--- config.mk ---
export PLATFORM = ihp-sg13g2
export DESIGN_NAME = acc_calc_flat
export DESIGN_NICKNAME = d
export VERILOG_FILES = /design/src/rtl/acc_calc_if.sv /design/src/rtl/acc_calc.sv /design/src/flat_wrapper.sv
export SDC_FILE = /design/constraint.sdc
export NUM_CORES = 1
export LEC_CHECK = 0
export BUFFER_PORTS_ARGS = -buffer_cell sg13g2_buf_1
export CAP_MARGIN = 20
export CORE_MARGIN = 20
export CORE_UTILIZATION = 53
export CTS_CLUSTER_SIZE = 6
export DETAILED_ROUTE_END_ITERATION = 8
export HOLD_SLACK_MARGIN = 0.05
export PLACE_DENSITY = 0.8
export SLEW_MARGIN = 20
export SYNTH_ARGS = -nofsm -noshare
export SYNTH_HDL_FRONTEND = slang
export SYNTH_SLANG_ARGS = --single-unit
--- constraint.sdc ---
create_clock -name MAX10_CLK1_50 -period 1.8 [get_ports MAX10_CLK1_50]
set_input_delay 0.09 -clock MAX10_CLK1_50 [delete_from_list [all_inputs] [get_ports MAX10_CLK1_50]]
set_output_delay 0.09 -clock MAX10_CLK1_50 [all_outputs]
set_load 0.05 [all_outputs]
--- src/rtl/acc_calc_if.sv ---
// acc_calc_if -- board-facing I/O bundle for acc_calc.
//   SW[9:0]    : operand in SW[WIDTH-1:0], op select in SW[9:8]
//   HEX0..HEX5 : active-low seven-segment digits, bit 7 is the decimal point
//   LEDR[9:0]  : [7:0] op count, [8] accumulator negative, [9] sticky overflow
// modport master drives the switches; modport slave is the accumulator.
interface acc_calc_if;
    logic [9:0] SW;
    logic [7:0] HEX0, HEX1, HEX2, HEX3, HEX4, HEX5;
    logic [9:0] LEDR;

    modport master (output SW, input HEX0, HEX1, HEX2, HEX3, HEX4, HEX5, LEDR);
    modport slave  (input SW, output HEX0, HEX1, HEX2, HEX3, HEX4, HEX5, LEDR);
endinterface

--- src/rtl/acc_calc.sv ---
// acc_calc -- pushbutton-driven signed accumulator with hex display.
// Ports:
//   MAX10_CLK1_50 : system clock, all state on its rising edge
//   KEY[1]        : asynchronous active-low reset
//   KEY[0]        : active-low execute button (one op per press)
//   io            : acc_calc_if.slave (SW in, HEX0..HEX5 / LEDR out)
// Ops (SW[9:8]): 00 load, 01 add, 10 subtract, 11 clear.
// HEX5..HEX3 show the live operand, HEX2..HEX0 the accumulator, both in
// sign-magnitude hex. LEDR = {sticky overflow, acc negative, op count}.
// Build option: define ACC_SATURATE_EN to clamp overflowing add/subtract
// results instead of wrapping them.
module acc_calc #(
    parameter int WIDTH = 8
) (
    input  logic        MAX10_CLK1_50,
    input  logic [1:0]  KEY,
    acc_calc_if.slave   io
);
    typedef enum logic [1:0] {OP_LOAD, OP_ADD, OP_SUB, OP_CLR} op_e;

    logic clk, rst_n;
    assign clk   = MAX10_CLK1_50;
    assign rst_n = KEY[1];

    // ---------------- button synchronizer / edge detect ----------------
    logic       key_s1, key_s2, key_hist, armed, exec;
    logic [1:0] vld_pipe;

    // vld_pipe marks when key_s2 holds a real sample rather than its reset
    // value. armed only sets once the button has really been seen released,
    // so a button held through reset release cannot fire an op.
    // The edge pulse is registered once more, giving the 3-edge latency.
    always_ff @(posedge clk or negedge rst_n) begin
        if (!rst_n) begin
            key_s1   <= 1'b1;
            key_s2   <= 1'b1;
            key_hist <= 1'b1;
            vld_pipe <= '0;
            armed    <= 1'b0;
            exec     <= 1'b0;
        end else begin
            key_s1   <= KEY[0];
            key_s2   <= key_s1;
            key_hist <= key_s2;
            vld_pipe <= {vld_pipe[0], 1'b1};
            armed    <= armed | (vld_pipe[1] & key_s2);
            exec     <= armed & key_hist & ~key_s2;
        end
    end

    // ---------------- datapath ----------------
    op_e                     op;
    logic signed [WIDTH-1:0] operand;
    logic signed [WIDTH-1:0] acc, arith;
    logic signed [WIDTH:0]   sum;
    logic                    ovf, sticky;
    logic [7:0]              cnt;

    assign op      = op_e'(io.SW[9:8]);
    assign operand = io.SW[WIDTH-1:0];

    always_comb begin
        sum = '0;
        if (op == OP_SUB)
            sum = {acc[WIDTH-1], acc} - {operand[WIDTH-1], operand};
        else
            sum = {acc[WIDTH-1], acc} + {operand[WIDTH-1], operand};
        // Result outside the WIDTH-bit range when the two top bits disagree.
        ovf = sum[WIDTH] ^ sum[WIDTH-1];
`ifdef ACC_SATURATE_EN
        if (ovf)
            arith = sum[WIDTH] ? {1'b1, {(WIDTH-1){1'b0}}} : {1'b0, {(WIDTH-1){1'b1}}};
        else
            arith = sum[WIDTH-1:0];
`else
        arith = sum[WIDTH-1:0];
`endif
    end

    always_ff @(posedge clk or negedge rst_n) begin
        if (!rst_n) begin
            acc    <= '0;
            cnt    <= '0;
            sticky <= 1'b0;
        end else if (exec) begin
            cnt <= cnt + 8'd1;
            case (op)
                OP_LOAD: acc <= operand;
                OP_ADD,
                OP_SUB: begin
                    acc    <= arith;
                    sticky <= sticky | ovf;
                end
                OP_CLR: begin
                    acc    <= '0;
                    sticky <= 1'b0;
                end
                default: acc <= acc;
            endcase
        end
    end

    // ---------------- display ----------------
    function automatic logic [7:0] glyph(input logic [3:0] n);
        case (n)
            4'h0: glyph = 8'hC0;  4'h1: glyph = 8'hF9;
            4'h2: glyph = 8'hA4;  4'h3: glyph = 8'hB0;
            4'h4: glyph = 8'h99;  4'h5: glyph = 8'h92;
            4'h6: glyph = 8'h82;  4'h7: glyph = 8'hF8;
            4'h8: glyph = 8'h80;  4'h9: glyph = 8'h90;
            4'hA: glyph = 8'h88;  4'hB: glyph = 8'h83;
            4'hC: glyph = 8'hC6;  4'hD: glyph = 8'hA1;
            4'hE: glyph = 8'h86;  default: glyph = 8'h8E;
        endcase
    endfunction

    // {sign, high nibble, low nibble}. Magnitude is one bit wider than the
    // value so the most negative number negates without overflow.
    function automatic logic [23:0] show(input logic [WIDTH-1:0] v);
        logic [WIDTH:0] ext, mag;
        logic [7:0]     m8, s, h, l;
        ext = {v[WIDTH-1], v};
        mag = v[WIDTH-1] ? -ext : ext;
        m8  = 8'(mag);
        s   = v[WIDTH-1] ? 8'hBF : 8'hFF;
        h   = (WIDTH <= 4 || m8[7:4] == 4'h0) ? 8'hFF : glyph(m8[7:4]);
        l   = glyph(m8[3:0]);
        show = {s, h, l};
    endfunction

    assign {io.HEX5, io.HEX4, io.HEX3} = show(io.SW[WIDTH-1:0]);
    assign {io.HEX2, io.HEX1, io.HEX0} = show(acc);
    assign io.LEDR = {sticky, acc[WIDTH-1], cnt};
endmodule

--- src/flat_wrapper.sv ---
// flat-port wrapper written by rule: the top's interface ports become plain ports
module acc_calc_flat 
#(
    parameter int WIDTH = 8
)
  (MAX10_CLK1_50, KEY, io_SW, io_HEX0, io_HEX1, io_HEX2, io_HEX3, io_HEX4, io_HEX5, io_LEDR);
  acc_calc_if io_i ();
  input  logic MAX10_CLK1_50;
  input  logic [1:0] KEY;
  input wire logic [$bits(io_i.SW)-1:0] io_SW;
  output wire logic [$bits(io_i.HEX0)-1:0] io_HEX0;
  output wire logic [$bits(io_i.HEX1)-1:0] io_HEX1;
  output wire logic [$bits(io_i.HEX2)-1:0] io_HEX2;
  output wire logic [$bits(io_i.HEX3)-1:0] io_HEX3;
  output wire logic [$bits(io_i.HEX4)-1:0] io_HEX4;
  output wire logic [$bits(io_i.HEX5)-1:0] io_HEX5;
  output wire logic [$bits(io_i.LEDR)-1:0] io_LEDR;
  assign io_i.SW = io_SW;
  assign io_HEX0 = io_i.HEX0;
  assign io_HEX1 = io_i.HEX1;
  assign io_HEX2 = io_i.HEX2;
  assign io_HEX3 = io_i.HEX3;
  assign io_HEX4 = io_i.HEX4;
  assign io_HEX5 = io_i.HEX5;
  assign io_LEDR = io_i.LEDR;
  acc_calc #(.WIDTH(WIDTH)) u_core (.MAX10_CLK1_50(MAX10_CLK1_50), .KEY(KEY), .io(io_i));
endmodule
**Yosys cells after proc, flatten, opt, wreduce, memory -nomap -nowiden**

Memories as Yosys holds them, arrays and structs flattened.
Index checks and enable logic that the tools add are counted.

- $add $sub $neg: 5
- Equality and inequality tests: 3
- Muxes and demuxes: 9
- Bitwise logic cells: 7
- Reduce and logical (&&, ||, !) cells: 6

Operators by type and width:

| operator | count |
|---|---|
| 8-bit 2-to-1 mux | 4 |
| 8-bit case mux with 3 select lines | 1 |
| 8-bit negation | 2 |
| 7-bit 2-to-1 mux | 2 |
| 8-bit by 8-bit adder with 9-bit output | 1 |
| 9-bit 2-to-1 mux | 1 |
| 8-bit by 8-bit subtractor with 9-bit output | 1 |
| 8-bit by 1-bit adder with 8-bit output (second input constant) | 1 |
| 4-bit zero test | 2 |
| 2-bit == test (second input constant) | 2 |
| 1-bit bitwise AND | 3 |
| 2-bit by 1-bit == test with 1-bit output (second input constant) | 1 |
| 2-bit zero test | 1 |
| 1-bit OR | 2 |
| 1-bit case mux with 2 select lines | 1 |
| 2-bit AND reduction | 1 |
| 2-bit nonzero test | 1 |
| 2-bit OR reduction | 1 |
| 1-bit inverter | 1 |
| 1-bit XOR | 1 |

- Register bits after elaboration: 24
- Bits in read-only memories: 448
- Output and inout bits: 58
- Word-level logic and storage cells: 43
- Memories: 4

Memory list:

| memory | words | bits a word | rd ports | clocked after Yosys merged registers in | wr ports | line | RTL |
|---|---|---|---|---|---|---|---|
| (name not given) | 16 | 7 | 1 | 0 | 0 | acc_calc.sv:105 | `case (n)` |
| (name not given) | 16 | 7 | 1 | 0 | 0 | acc_calc.sv:105 |  |
| (name not given) | 16 | 7 | 1 | 0 | 0 | acc_calc.sv:105 |  |
| (name not given) | 16 | 7 | 1 | 0 | 0 | acc_calc.sv:105 |  |

**Depth between registers and ports, before layout**

Gate-level depths: netlist (run 1).

- Depth after elaboration: 5
- Gate-level depth with buffers: 13

**Least setup slack after synthesis (run 1)**

No wires, ideal clock.

- Kind: input port to flip-flop
- Start point: input port io_SW[1]
- End point: register u_core.acc[7]
- Library setup time: 127 ps
- Data arrival time: 1,523 ps
- Required time: 1,673 ps
- Path slack: 150 ps
- Cell stages on the path: 12
- Buffers on the path: 2
- Path through: buf_8 > or4_1 > buf_4 > o21ai_1 > xnor2_1 > nor2_1 > a21o_1 > a21oi_1 > a221oi_1 > and4_1 > nor3_2 > a22oi_1

- Cells in the longest elaborated chain, start to end: 3

RTL lines:

| element | line | RTL |
|---|---|---|
| start: declaration | flat_wrapper.sv:10 | `input wire logic [$bits(io_i.SW)-1:0] io_SW;` |
| 8-bit by 8-bit adder with 9-bit output / 8-bit by 8-bit subtractor with 9-bit output (equally long branches) | acc_calc.sv:67, acc_calc.sv:65 |  |
| 9-bit 2-to-1 mux * | acc_calc.sv:64 | `if (op == OP_SUB)` |
| 8-bit case mux with 3 select lines * | acc_calc.sv:87 | `case (op)` |
| end signal: assignment | acc_calc.sv:88 | `OP_LOAD: acc <= operand;` |
| end signal: assignment | acc_calc.sv:91 | `acc <= arith;` |
| end: declaration | acc_calc.sv:54 | `logic signed [WIDTH-1:0] acc, arith;` |

Mark *: on every way between the ends. The rest lies on a longest branch, timed or not.
A chain may end at the register's enable or synchronous reset.

**Worst setup path in the final report (run 1)**

- Start point: register u_core.acc[1]
- End point: register u_core.acc[7]

- Cells in the longest elaborated chain, start to end: 3

RTL lines:

| element | line |
|---|---|
| 8-bit by 8-bit adder with 9-bit output / 8-bit by 8-bit subtractor with 9-bit output (equally long branches) | acc_calc.sv:67, acc_calc.sv:65 |
| 9-bit 2-to-1 mux * | acc_calc.sv:64 |
| 8-bit case mux with 3 select lines * | acc_calc.sv:87 |

Marks and branches as above.

==> results of run 1 <==
area by class of cell:
class,instances,share of cell area [%]
Clock buffer,5,1.171
Sequential cell,24,19.03
Multi-Input combinational cell,376,59.59
Inverter,20,1.757
Tie cell,19,2.225
Timing Repair Buffer,128,16.22
routing by layer:
layer	wire [um]	up-vias	global-route usage (%)
Metal5	0	-	0
Metal4	712	0	0.1166
Metal3	5182	142	11.80
Metal2	6935	1644	23.76
Metal1	-	1828	-
state kept, by name (all words and copies together) (netlist names):
name	count
u_core.acc	8
u_core.cnt	8
u_core.vld_pipe	2
u_core.armed	1
u_core.exec	1
u_core.key_hist	1
u_core.key_s1	1
u_core.key_s2	1
u_core.sticky	1
through the flow:
step	hold WS, ns	setup WS [ns]	area, um^2	instances	util, %
4_1_cts	0.1717	0.00003997	6182	572	61.52
5_1_grt	0.1905	-0.008800	6196	572	61.66
6_report	0.1722	0.06008	6196	572	61.66
2_1_floorplan	0.1408	0.1504	5701	507	-
3_5_place_dp	0.1842	-0.02579	6093	566	60.64
3_3_place_gp	0.1843	0.06965	6093	566	60.64
worst max-delay path, stage by stage, from the launching register on:
cell,delay (ns)
dfrbpq_2,0.22
buf_1,0.10
nand3b_1,0.05
a21oi_1,0.08
a221oi_1,0.16
a21oi_1,0.12
or3_1,0.23
a21o_1,0.16
o21ai_1,0.14
nand4_1,0.18
and4_1,0.12
a22oi_1,0.06
cells by family after synthesis:
group	Yosys count	synth area share (%)
flops	24	21.11
simple gates	200	31.24
other cells	1	0.1303
compound gates	143	25.82
mux	8	2.606
buf+inv	88	12.57
xor+xnor	25	6.516
power by group:
| part | total [uW] | internal [uW] | switching (uW) |
|---|---|---|---|
| Clock | 209 | 102 | 107 |
| Sequential | 1020 | 909 | 108 |
| Combinational | 2260 | 746 | 1510 |
| Total | 3490 | 1760 | 1730 |
Yosys cell counts:
cell	instances	area share [%]
buf_1	55	7.2
nor2_1	55	7.2
o21ai_1	53	8.6
a21oi_1	47	7.7
nand2_1	44	5.7
dfrbpq_1	24	21
a22oi_1	20	3.9
inv_1	20	2.0
nand3_1	18	2.9
nor3_1	18	2.9
xnor2_1	17	4.4
nand2b_1	14	2.3
a21o_1	11	2.5
a221oi_1	11	2.9
and2_1	11	1.8
mux2_1	8	2.6
or2_1	8	1.3
xor2_1	8	2.1
buf_2	6	0.98
nor2b_1	5	0.81
nor4_1	5	0.98
buf_8	4	1.7
nand4_1	4	0.78
or3_1	4	0.91
buf_4	3	0.78
nor3_2	3	0.88
and4_1	2	0.52
nand2_2	2	0.39
nand3b_1	2	0.46
or4_1	2	0.52
a21oi_2	1	0.26
nor2_2	1	0.20
nor4_2	1	0.39
or3_2	1	0.26
tiehi	1	0.13
path summary, 6_finish.rpt:
kind                                startpoint                 end  slack, ns  cells after the start
setup reg to reg                 u_core.acc[1]       u_core.acc[7]       0.06                     11
max in group asynchronous               KEY[1]       u_core.cnt[6]       1.33                      2
setup / recovery                 u_core.acc[1]       u_core.acc[7]       0.06                     11
hold reg to reg             u_core.vld_pipe[0]  u_core.vld_pipe[1]       0.20                      0
min in group MAX10_CLK1_50  u_core.vld_pipe[0]  u_core.vld_pipe[1]       0.20                      0
hold / removal                          KEY[1]       u_core.cnt[7]       0.17                      1
cell usage in the layout, fill, tap and decap left out, types with 14 or more instances in the layout:
cell type / Yosys / final
a21oi_1: 47 / 46
a22oi_1: 20 / 20
buf_1: 55 / 114
dfrbpq_1: 24 / 22
inv_1: 20 / 20
nand2_1: 44 / 44
nand2b_1: 14 / 14
nand3_1: 18 / 18
nor2_1: 55 / 55
nor3_1: 18 / 18
o21ai_1: 53 / 53
tiehi: 1 / 19
xnor2_1: 17 / 17
repair_timing:
item                                   CTS  global route
setup endpoints to repair                0             8
endpoints found under the hold margin    1             0
resized for setup                        0             6
hold buffers                             1             0
==> summary.md, run 1 <==
| Metric | Value |
|---|---|
| Static Leak | `0.2656 uW` |
| DR vias/cell | `6.318` |
| Die ar. | `20310 um^2` |
| Final Hold Viols | `0` |
| Maxcap violations | `0` |
| Tot GR Track Use | `8.540%` |
| Slew Viols, Final | `0` |
| Endpoint type of the worst setup path | `flop` |
| DR DRC count | `0` |
| CTS tree | `done` |
| CTS clk-pin slew, worst paths | `0.04 ns` |
| Final worst-path cycle share | `96.66%` |
| Fill cells | `582` |
| Arrival time at the worst endpoint | `1.80 ns` |
| CTS buffer count | `5` |
| Crit start category | `flop` |
| GP Congestion | `0.4909` |
| Global-route wire length before repair | `20640 um` |
| Largest net degree at the start of global routing | `9` |
| WS Path Type | `flop to flop` |
| Global route overflow | `0` |
| Row count | `26` |
| Share of cells above drive strength 1 | `5.245%` |
| Clock sinks | `24` |
| Top Ports | `71` |
| Clk buf depth | `2` |
| Outcome | `completed` |
| Storage cell area | `1179 um^2` |
| Antenna Nets Post-Route | `0` |
| Via Count | `3614` |
| Root Buffer Master | `buf_4` |
| Core area | `10050 um^2` |
| Worst VDD drop | `5811 uV` |
| CP Max Fanout | `7` |
| Critical path data required time | `1.86 ns` |
| Die width | `142.5 um` |
| Post-layout nets | `587` |
| Rel. slew slack | `85.08%` |
| Synth Register Bits | `24` |
| DR WL/cell | `22.43 um` |
| Hold WC Path Type | `primary input to async pin` |
| Synth-to-Final Area Change | `11.24%` |
| Starting Density | `55.44%` |
| Antenna Cells | `0` |
| Synthesized instance count | `489` |
| Fmax | `574.7 MHz` |
| Post-Syn Area per Cell | `11.39 um^2` |
| Starting DRT DRC Count | `305` |
| P per Cell Area | `562.8 nW/um^2` |
| Tot Pwr | `3487 uW` |
| Final Setup Violations | `0` |
| Post-DP HPWL | `10600 um` |
| Syn Std Cell Area | `5570 um^2` |
| Final wirelength | `12830 um` |
| Synthesis Warnings | `1` |
| Area of the multi-input gates | `3692 um^2` |
| Worst Tran Pin Value | `0.3742 ns` |
| H-tree levels | `2` |
| Clk_skew | `0.001844 ns` |
| RSZ-0062 raised after global routing | `yes` |
| First-pass DRT Iterations | `4` |
| Pins over their fanout limit | `0` |
| Worst-Skew Late Latency | `0.19 ns` |
| Seq/Total Area, Yosys | `21.11%` |
| Setup_tns | `0 ns` |
| Vias in the first global route | `3348` |
| Initial antenna violation count | `0` |
| Port Buf Inserts | `52` |
| Fin crit period | `1.740 ns` |
| Die Span Y | `142.5 um` |
| Cell variety after synth | `35` |
| TAP cells | `0` |
| Setup Fix Bufs, Post-CTS | `0` |
No activity file was read; power rests on OpenSTA's default activity.
==> run 2, diff against run 1 <==
Settings changed: ABC_AREA from default to 1, CORE_UTILIZATION 53 to 49, PLACE_DENSITY 0.8 to 0.79.
==> run 2 against run 1 <==
Effect of this change: sequential power decreased by 7%; highest routed layer unchanged; die area shrank 20%; sequential cell count unchanged; sequential share of layout area is 8.8 points higher; via count decreased by 44%; fmax grew 9.5%; synthesized area is 33% lower; first-iteration DRC count is 67% lower; global-route usage is 2.5 points lower; power is 19% lower; register-to-register slack better by 0.27 ns; design area down 32%.
==> summary.md, run 2 <==
| Metric | Value |
|---|---|
| Top FF cell, synth | `dfrbpq_1` |
| CTS clk-pin slew, worst paths | `0.04 ns` |
| CP Cell Sequence | `nor2_1 > inv_1 > o21ai_1 > xnor2_1 > inv_1 > nor3_1 > a21oi_1 > or2_1 > buf_2` |
| Fin crit period | `1.588 ns` |
| Synth-to-Final Area Change | `12.26%` |
| Core Util, Final | `58.09%` |
| CTS buffer count | `5` |
| Top cells by area, synth | `dfrbpq_1 31%, nand2_1 9.7%, xnor2_1 8.5%, nor2_1 7.9%, a21oi_1 7.5%` |
| Core area | `7265 um^2` |
| Crit path buf inv count | `3` |
| Root Buffer Master | `buf_4` |
| Antenna Nets Post-Route | `0` |
| Synthesis Warnings | `1` |
| Share of cells above drive strength 1 | `4.935%` |
| Most frequent cell after synthesis | `nand2_1` |
| Top Ports | `71` |
| Post-DP HPWL | `6273 um` |
| Synth top cells by count | `50 x nand2_1, 43 x inv_1, 41 x nor2_1, 31 x a21oi_1, 26 x o21ai_1` |
| Row count | `22` |
| Clk buf depth | `2` |
| TAP cells | `0` |
| Worst VDD drop | `6493 uV` |
| Global route overflow | `0` |
| Most area-hungry cell type in the Yosys netlist | `dfrbpq_1` |
| Starting DRT DRC Count | `102` |
| CP max stage delay | `0.22 ns` |
| Synth top area share | `31.28%` |
| Cell variety after synth | `23` |
| CP max-delay cell | `dfrbpq_1` |
| Biggest registers after layout | `u_core.acc x8, u_core.cnt x8, u_core.vld_pipe x2` |
| Most frequent CP cell | `inv_1` |
| Critical path data required time | `1.71 ns` |
| WS Path Type | `flop to primary output` |
| Largest net degree at the start of global routing | `9` |
| Clk_skew | `0.001340 ns` |
| Via Count | `2031` |
| Final Hold Viols | `0` |
| Maxcap violations | `0` |
| Hold WC Path Type | `primary input to async pin` |
| Arrival time at the worst endpoint | `1.50 ns` |
| Outcome | `completed` |
| Setup_tns | `0 ns` |
| DR vias/cell | `5.275` |
| Die Span Y | `127.6 um` |
| DR DRC count | `0` |
| Synth Register Bits | `24` |
| Commonest cells after routing, fill and taps aside | `58 x buf_1, 50 x nand2_1, 43 x inv_1, 41 x nor2_1, 31 x a21oi_1` |
| Slew Viols, Final | `0` |
| Commonest non-fill, non-tap cell in the layout | `buf_1` |
| Initial antenna violation count | `0` |
| Antenna Cells | `0` |
| H-tree levels | `2` |
| GP Congestion | `0.5435` |
| Crit-path leading delay family | `simple AND/OR/NAND/NOR gates` |
| Static Leak | `0.2015 uW` |
| Final wirelength | `7252 um` |
| Clock sinks | `24` |
| Post-Syn Area per Cell | `11.60 um^2` |
| Final worst-path cycle share | `88.24%` |
| Die ar. | `16280 um^2` |
| Global-route wire length before repair | `11200 um` |
| Starting Density | `51.75%` |
| Final Setup Violations | `0` |
| Worst Tran Pin Value | `0.2786 ns` |
| First-pass DRT Iterations | `4` |
| Crit start category | `flop` |
| DR WL/cell | `18.84 um` |
| Endpoint type of the worst setup path | `primary output` |
| Post-layout nets | `400` |
| RSZ-0062 raised after global routing | `no` |
| CTS tree | `done` |
| Pins over their fanout limit | `0` |
| Rel. slew slack | `88.89%` |
| Fmax | `629.6 MHz` |
| Vias in the first global route | `1971` |
| Seq/Total Area, Yosys | `31.28%` |
| CP Max Fanout | `6` |
| Syn Std Cell Area | `3759 um^2` |
| Port Buf Inserts | `52` |
| Die width | `127.6 um` |
| Tot GR Track Use | `6.078%` |
| Synthesized instance count | `324` |
| Worst-Skew Late Latency | `0.19 ns` |
| P per Cell Area | `668.7 nW/um^2` |
==> run 2: what timing repair did <==
action                                  CTS  global route
hold buffers                              1             0
resized for setup                         0             3
hold endpoints to repair                  1             0
setup buffers                             0             2
endpoints found under the setup margin    0             3
==> run 2: cell families (layout without fill, tap and decap cells) <==
kind of cell | count (synthesis) | after routing | synth area share (%)
xor gates and xnor gates | 28 | 28 | 10.81
buffers and inverters | 71 | 114 | 12.50
DFF | 24 | 24 | 31.28
and+or+nand+nor | 130 | 130 | 27.27
AOI/OAI and AO/OA | 70 | 70 | 17.95
other | 1 | 19 | 0.1931
==> run 2: worst paths after layout <==
path / start / end / slack [ns] / cells after the start
setup reg to reg: u_core.acc[1] / u_core.sticky / 0.33 / 15
setup / recovery: u_core.acc[0] / io_HEX0[3] / 0.21 / 9
hold / removal: KEY[1] / u_core.acc[0] / 0.14 / 1
hold reg to reg: u_core.key_s1 / u_core.key_s2 / 0.20 / 0
max in group asynchronous: KEY[1] / u_core.key_hist / 1.37 / 2
min in group MAX10_CLK1_50: io_SW[3] / u_core.acc[3] / 0.15 / 3
==> run 2: worst reg2reg max path, stage by stage (launching register included) <==
cell	delay (ns)
dfrbpq_1	0.22
inv_1	0.09
a21oi_1	0.13
a21oi_2	0.06
o21ai_1	0.19
nand2_2	0.08
nand3_1	0.06
nand3_1	0.11
nand2_2	0.06
nand2_2	0.06
nand3_1	0.06
nand2_1	0.05
nand2_1	0.04
nand3_1	0.07
nand2_1	0.04
nand2_1	0.04
==> run 2: through the flow <==
| step | power [uW] | hold slack, ns | cell area, um^2 | cells | setup slack, ns |
|---|---|---|---|---|---|
| 2_1_floorplan | 2271 | 0.1408 | 3890 | 342 | 0.2159 |
| 3_3_place_gp | 2573 | 0.1840 | 4111 | 377 | 0.2366 |
| 3_5_place_dp | 2608 | 0.1859 | 4111 | 377 | 0.1884 |
| 4_1_cts | 2815 | 0.1306 | 4200 | 383 | 0.1405 |
| 5_1_grt | 2985 | 0.1432 | 4220 | 385 | 0.009444 |
| 6_report | 2822 | 0.1393 | 4220 | 385 | 0.2117 |
==> run 2: power breakdown <==
group          total (uW)  switching [uW]  internal (uW)
sequential            950            76.8            873
clock                 204             101            102
combinational        1670            1240            430
total                2820            1420           1410
==> run 2: final cells by class <==
cell class                      instances  area, um^2
Fill cell                             449        3045
Inverter                               47       263.1
Clock buffer                            5       72.58
Multi-Input combinational cell        228        2107
Sequential cell                        24        1176
Timing Repair Buffer                   62       464.5
Tie cell                               19       137.9
==> run 2: layer usage <==
layer / routed length [um] / GRT usage [%] / share of wire (%)
Metal5: 0 / 0 / 0
Metal2: 3839 / 14.76 / 53
Metal4: 106 / 0 / 1.5
Metal3: 3307 / 10.11 / 46
==> run 3, diff against run 2 <==
==> constraint.sdc (replaced) <==
create_clock -name MAX10_CLK1_50 -period 1.8 [get_ports MAX10_CLK1_50]
set_input_delay 0.18 -clock MAX10_CLK1_50 [delete_from_list [all_inputs] [get_ports MAX10_CLK1_50]]
set_output_delay 0.18 -clock MAX10_CLK1_50 [all_outputs]
set_load 0.05 [all_outputs]
==> run 3 against run 2 <==
Effect of this change: clock power about the same; power up 0.45%; worst setup slack worse by 0.14 ns; hold slack worse by 0.046 ns; via count down 1.1%; global-route usage about the same; wire length up 0.65%.
==> summary.md, run 3 (same netlist as run 2, synthesis figures left out) <==
| Metric | Value |
|---|---|
| Final wirelength | `7299 um` |
| Worst Tran Pin Value | `0.2563 ns` |
| Vias in the first global route | `1998` |
| Die Span Y | `127.6 um` |
| DR vias/cell | `5.191` |
| Die width | `127.6 um` |
| TAP cells | `0` |
| Critical path data required time | `1.62 ns` |
| CTS tree | `done` |
| Static Leak | `0.1976 uW` |
| CP Max Fanout | `6` |
| Worst-Skew Late Latency | `0.19 ns` |
| Row count | `22` |
| GP Congestion | `0.5437` |
| Setup_tns | `0 ns` |
| Arrival time at the worst endpoint | `1.55 ns` |
| Largest net degree at the start of global routing | `9` |
| CP max stage delay | `0.24 ns` |
| Clock sinks | `24` |
| Metal4 wire len | `48 um` |
| Pins over their fanout limit | `0` |
| Crit start category | `primary input` |
| Starting Density | `51.75%` |
| Storage cell area | `1176 um^2` |
| Core area | `7265 um^2` |
| Antenna Cells | `0` |
| Antenna Nets Post-Route | `0` |
| Rel. slew slack | `89.78%` |
| Crit path buf inv count | `2` |
| Final Hold Viols | `0` |
| H-tree levels | `2` |
| Routed Metal2 length | `3960 um` |
| Final Setup Violations | `0` |
| Clk_skew | `0.002988 ns` |
| CP max-delay cell | `buf_1` |
| Fill cells | `451` |
| DR WL/cell | `18.86 um` |
| P per Cell Area | `666.0 nW/um^2` |
| Crit-path leading delay family | `simple AND/OR/NAND/NOR gates` |
| Area of the multi-input gates | `2121 um^2` |
| Final worst-path cycle share | `95.97%` |
| CTS clk-pin slew, worst paths | `0.04 ns` |
| Slew Viols, Final | `0` |
| Final std cells w/o fill | `387` |
| DR WL Metal3 | `3290 um` |
| Synth-to-Final Area Change | `13.22%` |
| CP Cell Sequence | `buf_1 > nor2_2 > nand3_1 > nand2b_1 > nor2_2 > xnor2_1 > o21ai_1 > nand2b_1 > a21oi_1 > buf_1` |
| Post-DP HPWL | `6274 um` |
| Fmax | `578.9 MHz` |
| Via Count | `2009` |
| Global-route wire length before repair | `11310 um` |
| Commonest non-fill, non-tap cell in the layout | `buf_1` |
| Placed Cells | `378` |
| Worst VDD drop | `5415 uV` |
| Endpoint type of the worst setup path | `primary output` |
| Tot GR Track Use | `6.053%` |
| Starting DRT DRC Count | `92` |
| Biggest registers after layout | `u_core.acc x8, u_core.cnt x8, u_core.vld_pipe x2` |
| WS Path Type | `primary input to primary output` |
| Fin crit period | `1.727 ns` |
| Global route overflow | `0` |
| CTS buffer count | `5` |
| First-pass DRT Iterations | `4` |
| Outcome | `completed` |
| Port Buf Inserts | `52` |
| Maxcap violations | `0` |
| Initial antenna violation count | `0` |
| Post-layout nets | `402` |
| Hold WC Path Type | `primary input to flop` |
| Clk buf depth | `2` |
| Top Ports | `71` |
| Commonest cells after routing, fill and taps aside | `56 x buf_1, 50 x nand2_1, 42 x inv_1, 39 x nor2_1, 31 x a21oi_1` |
| Tot Pwr | `2835 uW` |
| Share of cells above drive strength 1 | `7.235%` |
| Root Buffer Master | `buf_4` |
| Die ar. | `16280 um^2` |
| DR DRC count | `0` |
-- run 3: path summary, 6_finish.rpt --
path,start,to,slack [ns],cells after the start
worst min-delay path,KEY[0],u_core.key_s1,0.09,2
worst max-delay path,io_SW[0],io_HEX4[0],0.07,10
worst max register to register,u_core.acc[1],u_core.sticky,0.32,15
max in group asynchronous,KEY[1],u_core.sticky,1.30,2
worst min register to register,u_core.vld_pipe[0],u_core.vld_pipe[1],0.20,0
min in group asynchronous,KEY[1],u_core.exec,0.20,1
-- run 3: metrics by stage --
| stage | util (%) | hold slack [ns] | cell area [um^2] | setup slack (ns) |
|---|---|---|---|---|
| finish | 58.59 | 0.09345 | 4257 | 0.07257 |
| global route | 58.59 | 0.08319 | 4257 | -0.02176 |
| CTS | 57.69 | 0.08736 | 4191 | 0.02721 |
| detailed placement | 56.69 | 0.1842 | 4119 | 0.03712 |
| global placement | 56.69 | 0.1853 | 4119 | 0.1080 |
| floorplan | - | 0.1836 | 3890 | 0.03590 |
-- run 3: final cells by class --
cell class	count	area share, %
flip-flops and latches	24	27.62
multi-input cells	228	49.83
clock buffers	5	1.705
repair buffers	64	11.38
tie cells	19	3.240
inverters	47	6.223
-- run 3: what timing repair did --
item / 4_1_cts / 5_1_grt
setup buffers: 0 / 4
endpoints found under the hold margin: 0 / 0
setup endpoints to repair: 0 / 12
resized for setup: 0 / 13
hold buffers: 0 / 0
-- run 3: layer usage --
layer	track usage, %	up-vias	share of wire [%]
Metal4	0	0	0.66
Metal5	0	-	0
Metal3	10.13	12	45
Metal1	-	1140	-
Metal2	14.61	857	54
-- run 3: power by group --
part / switching (uW) / internal, uW
logic: 1240 / 446
clock network: 99.4 / 102
registers: 75.3 / 873
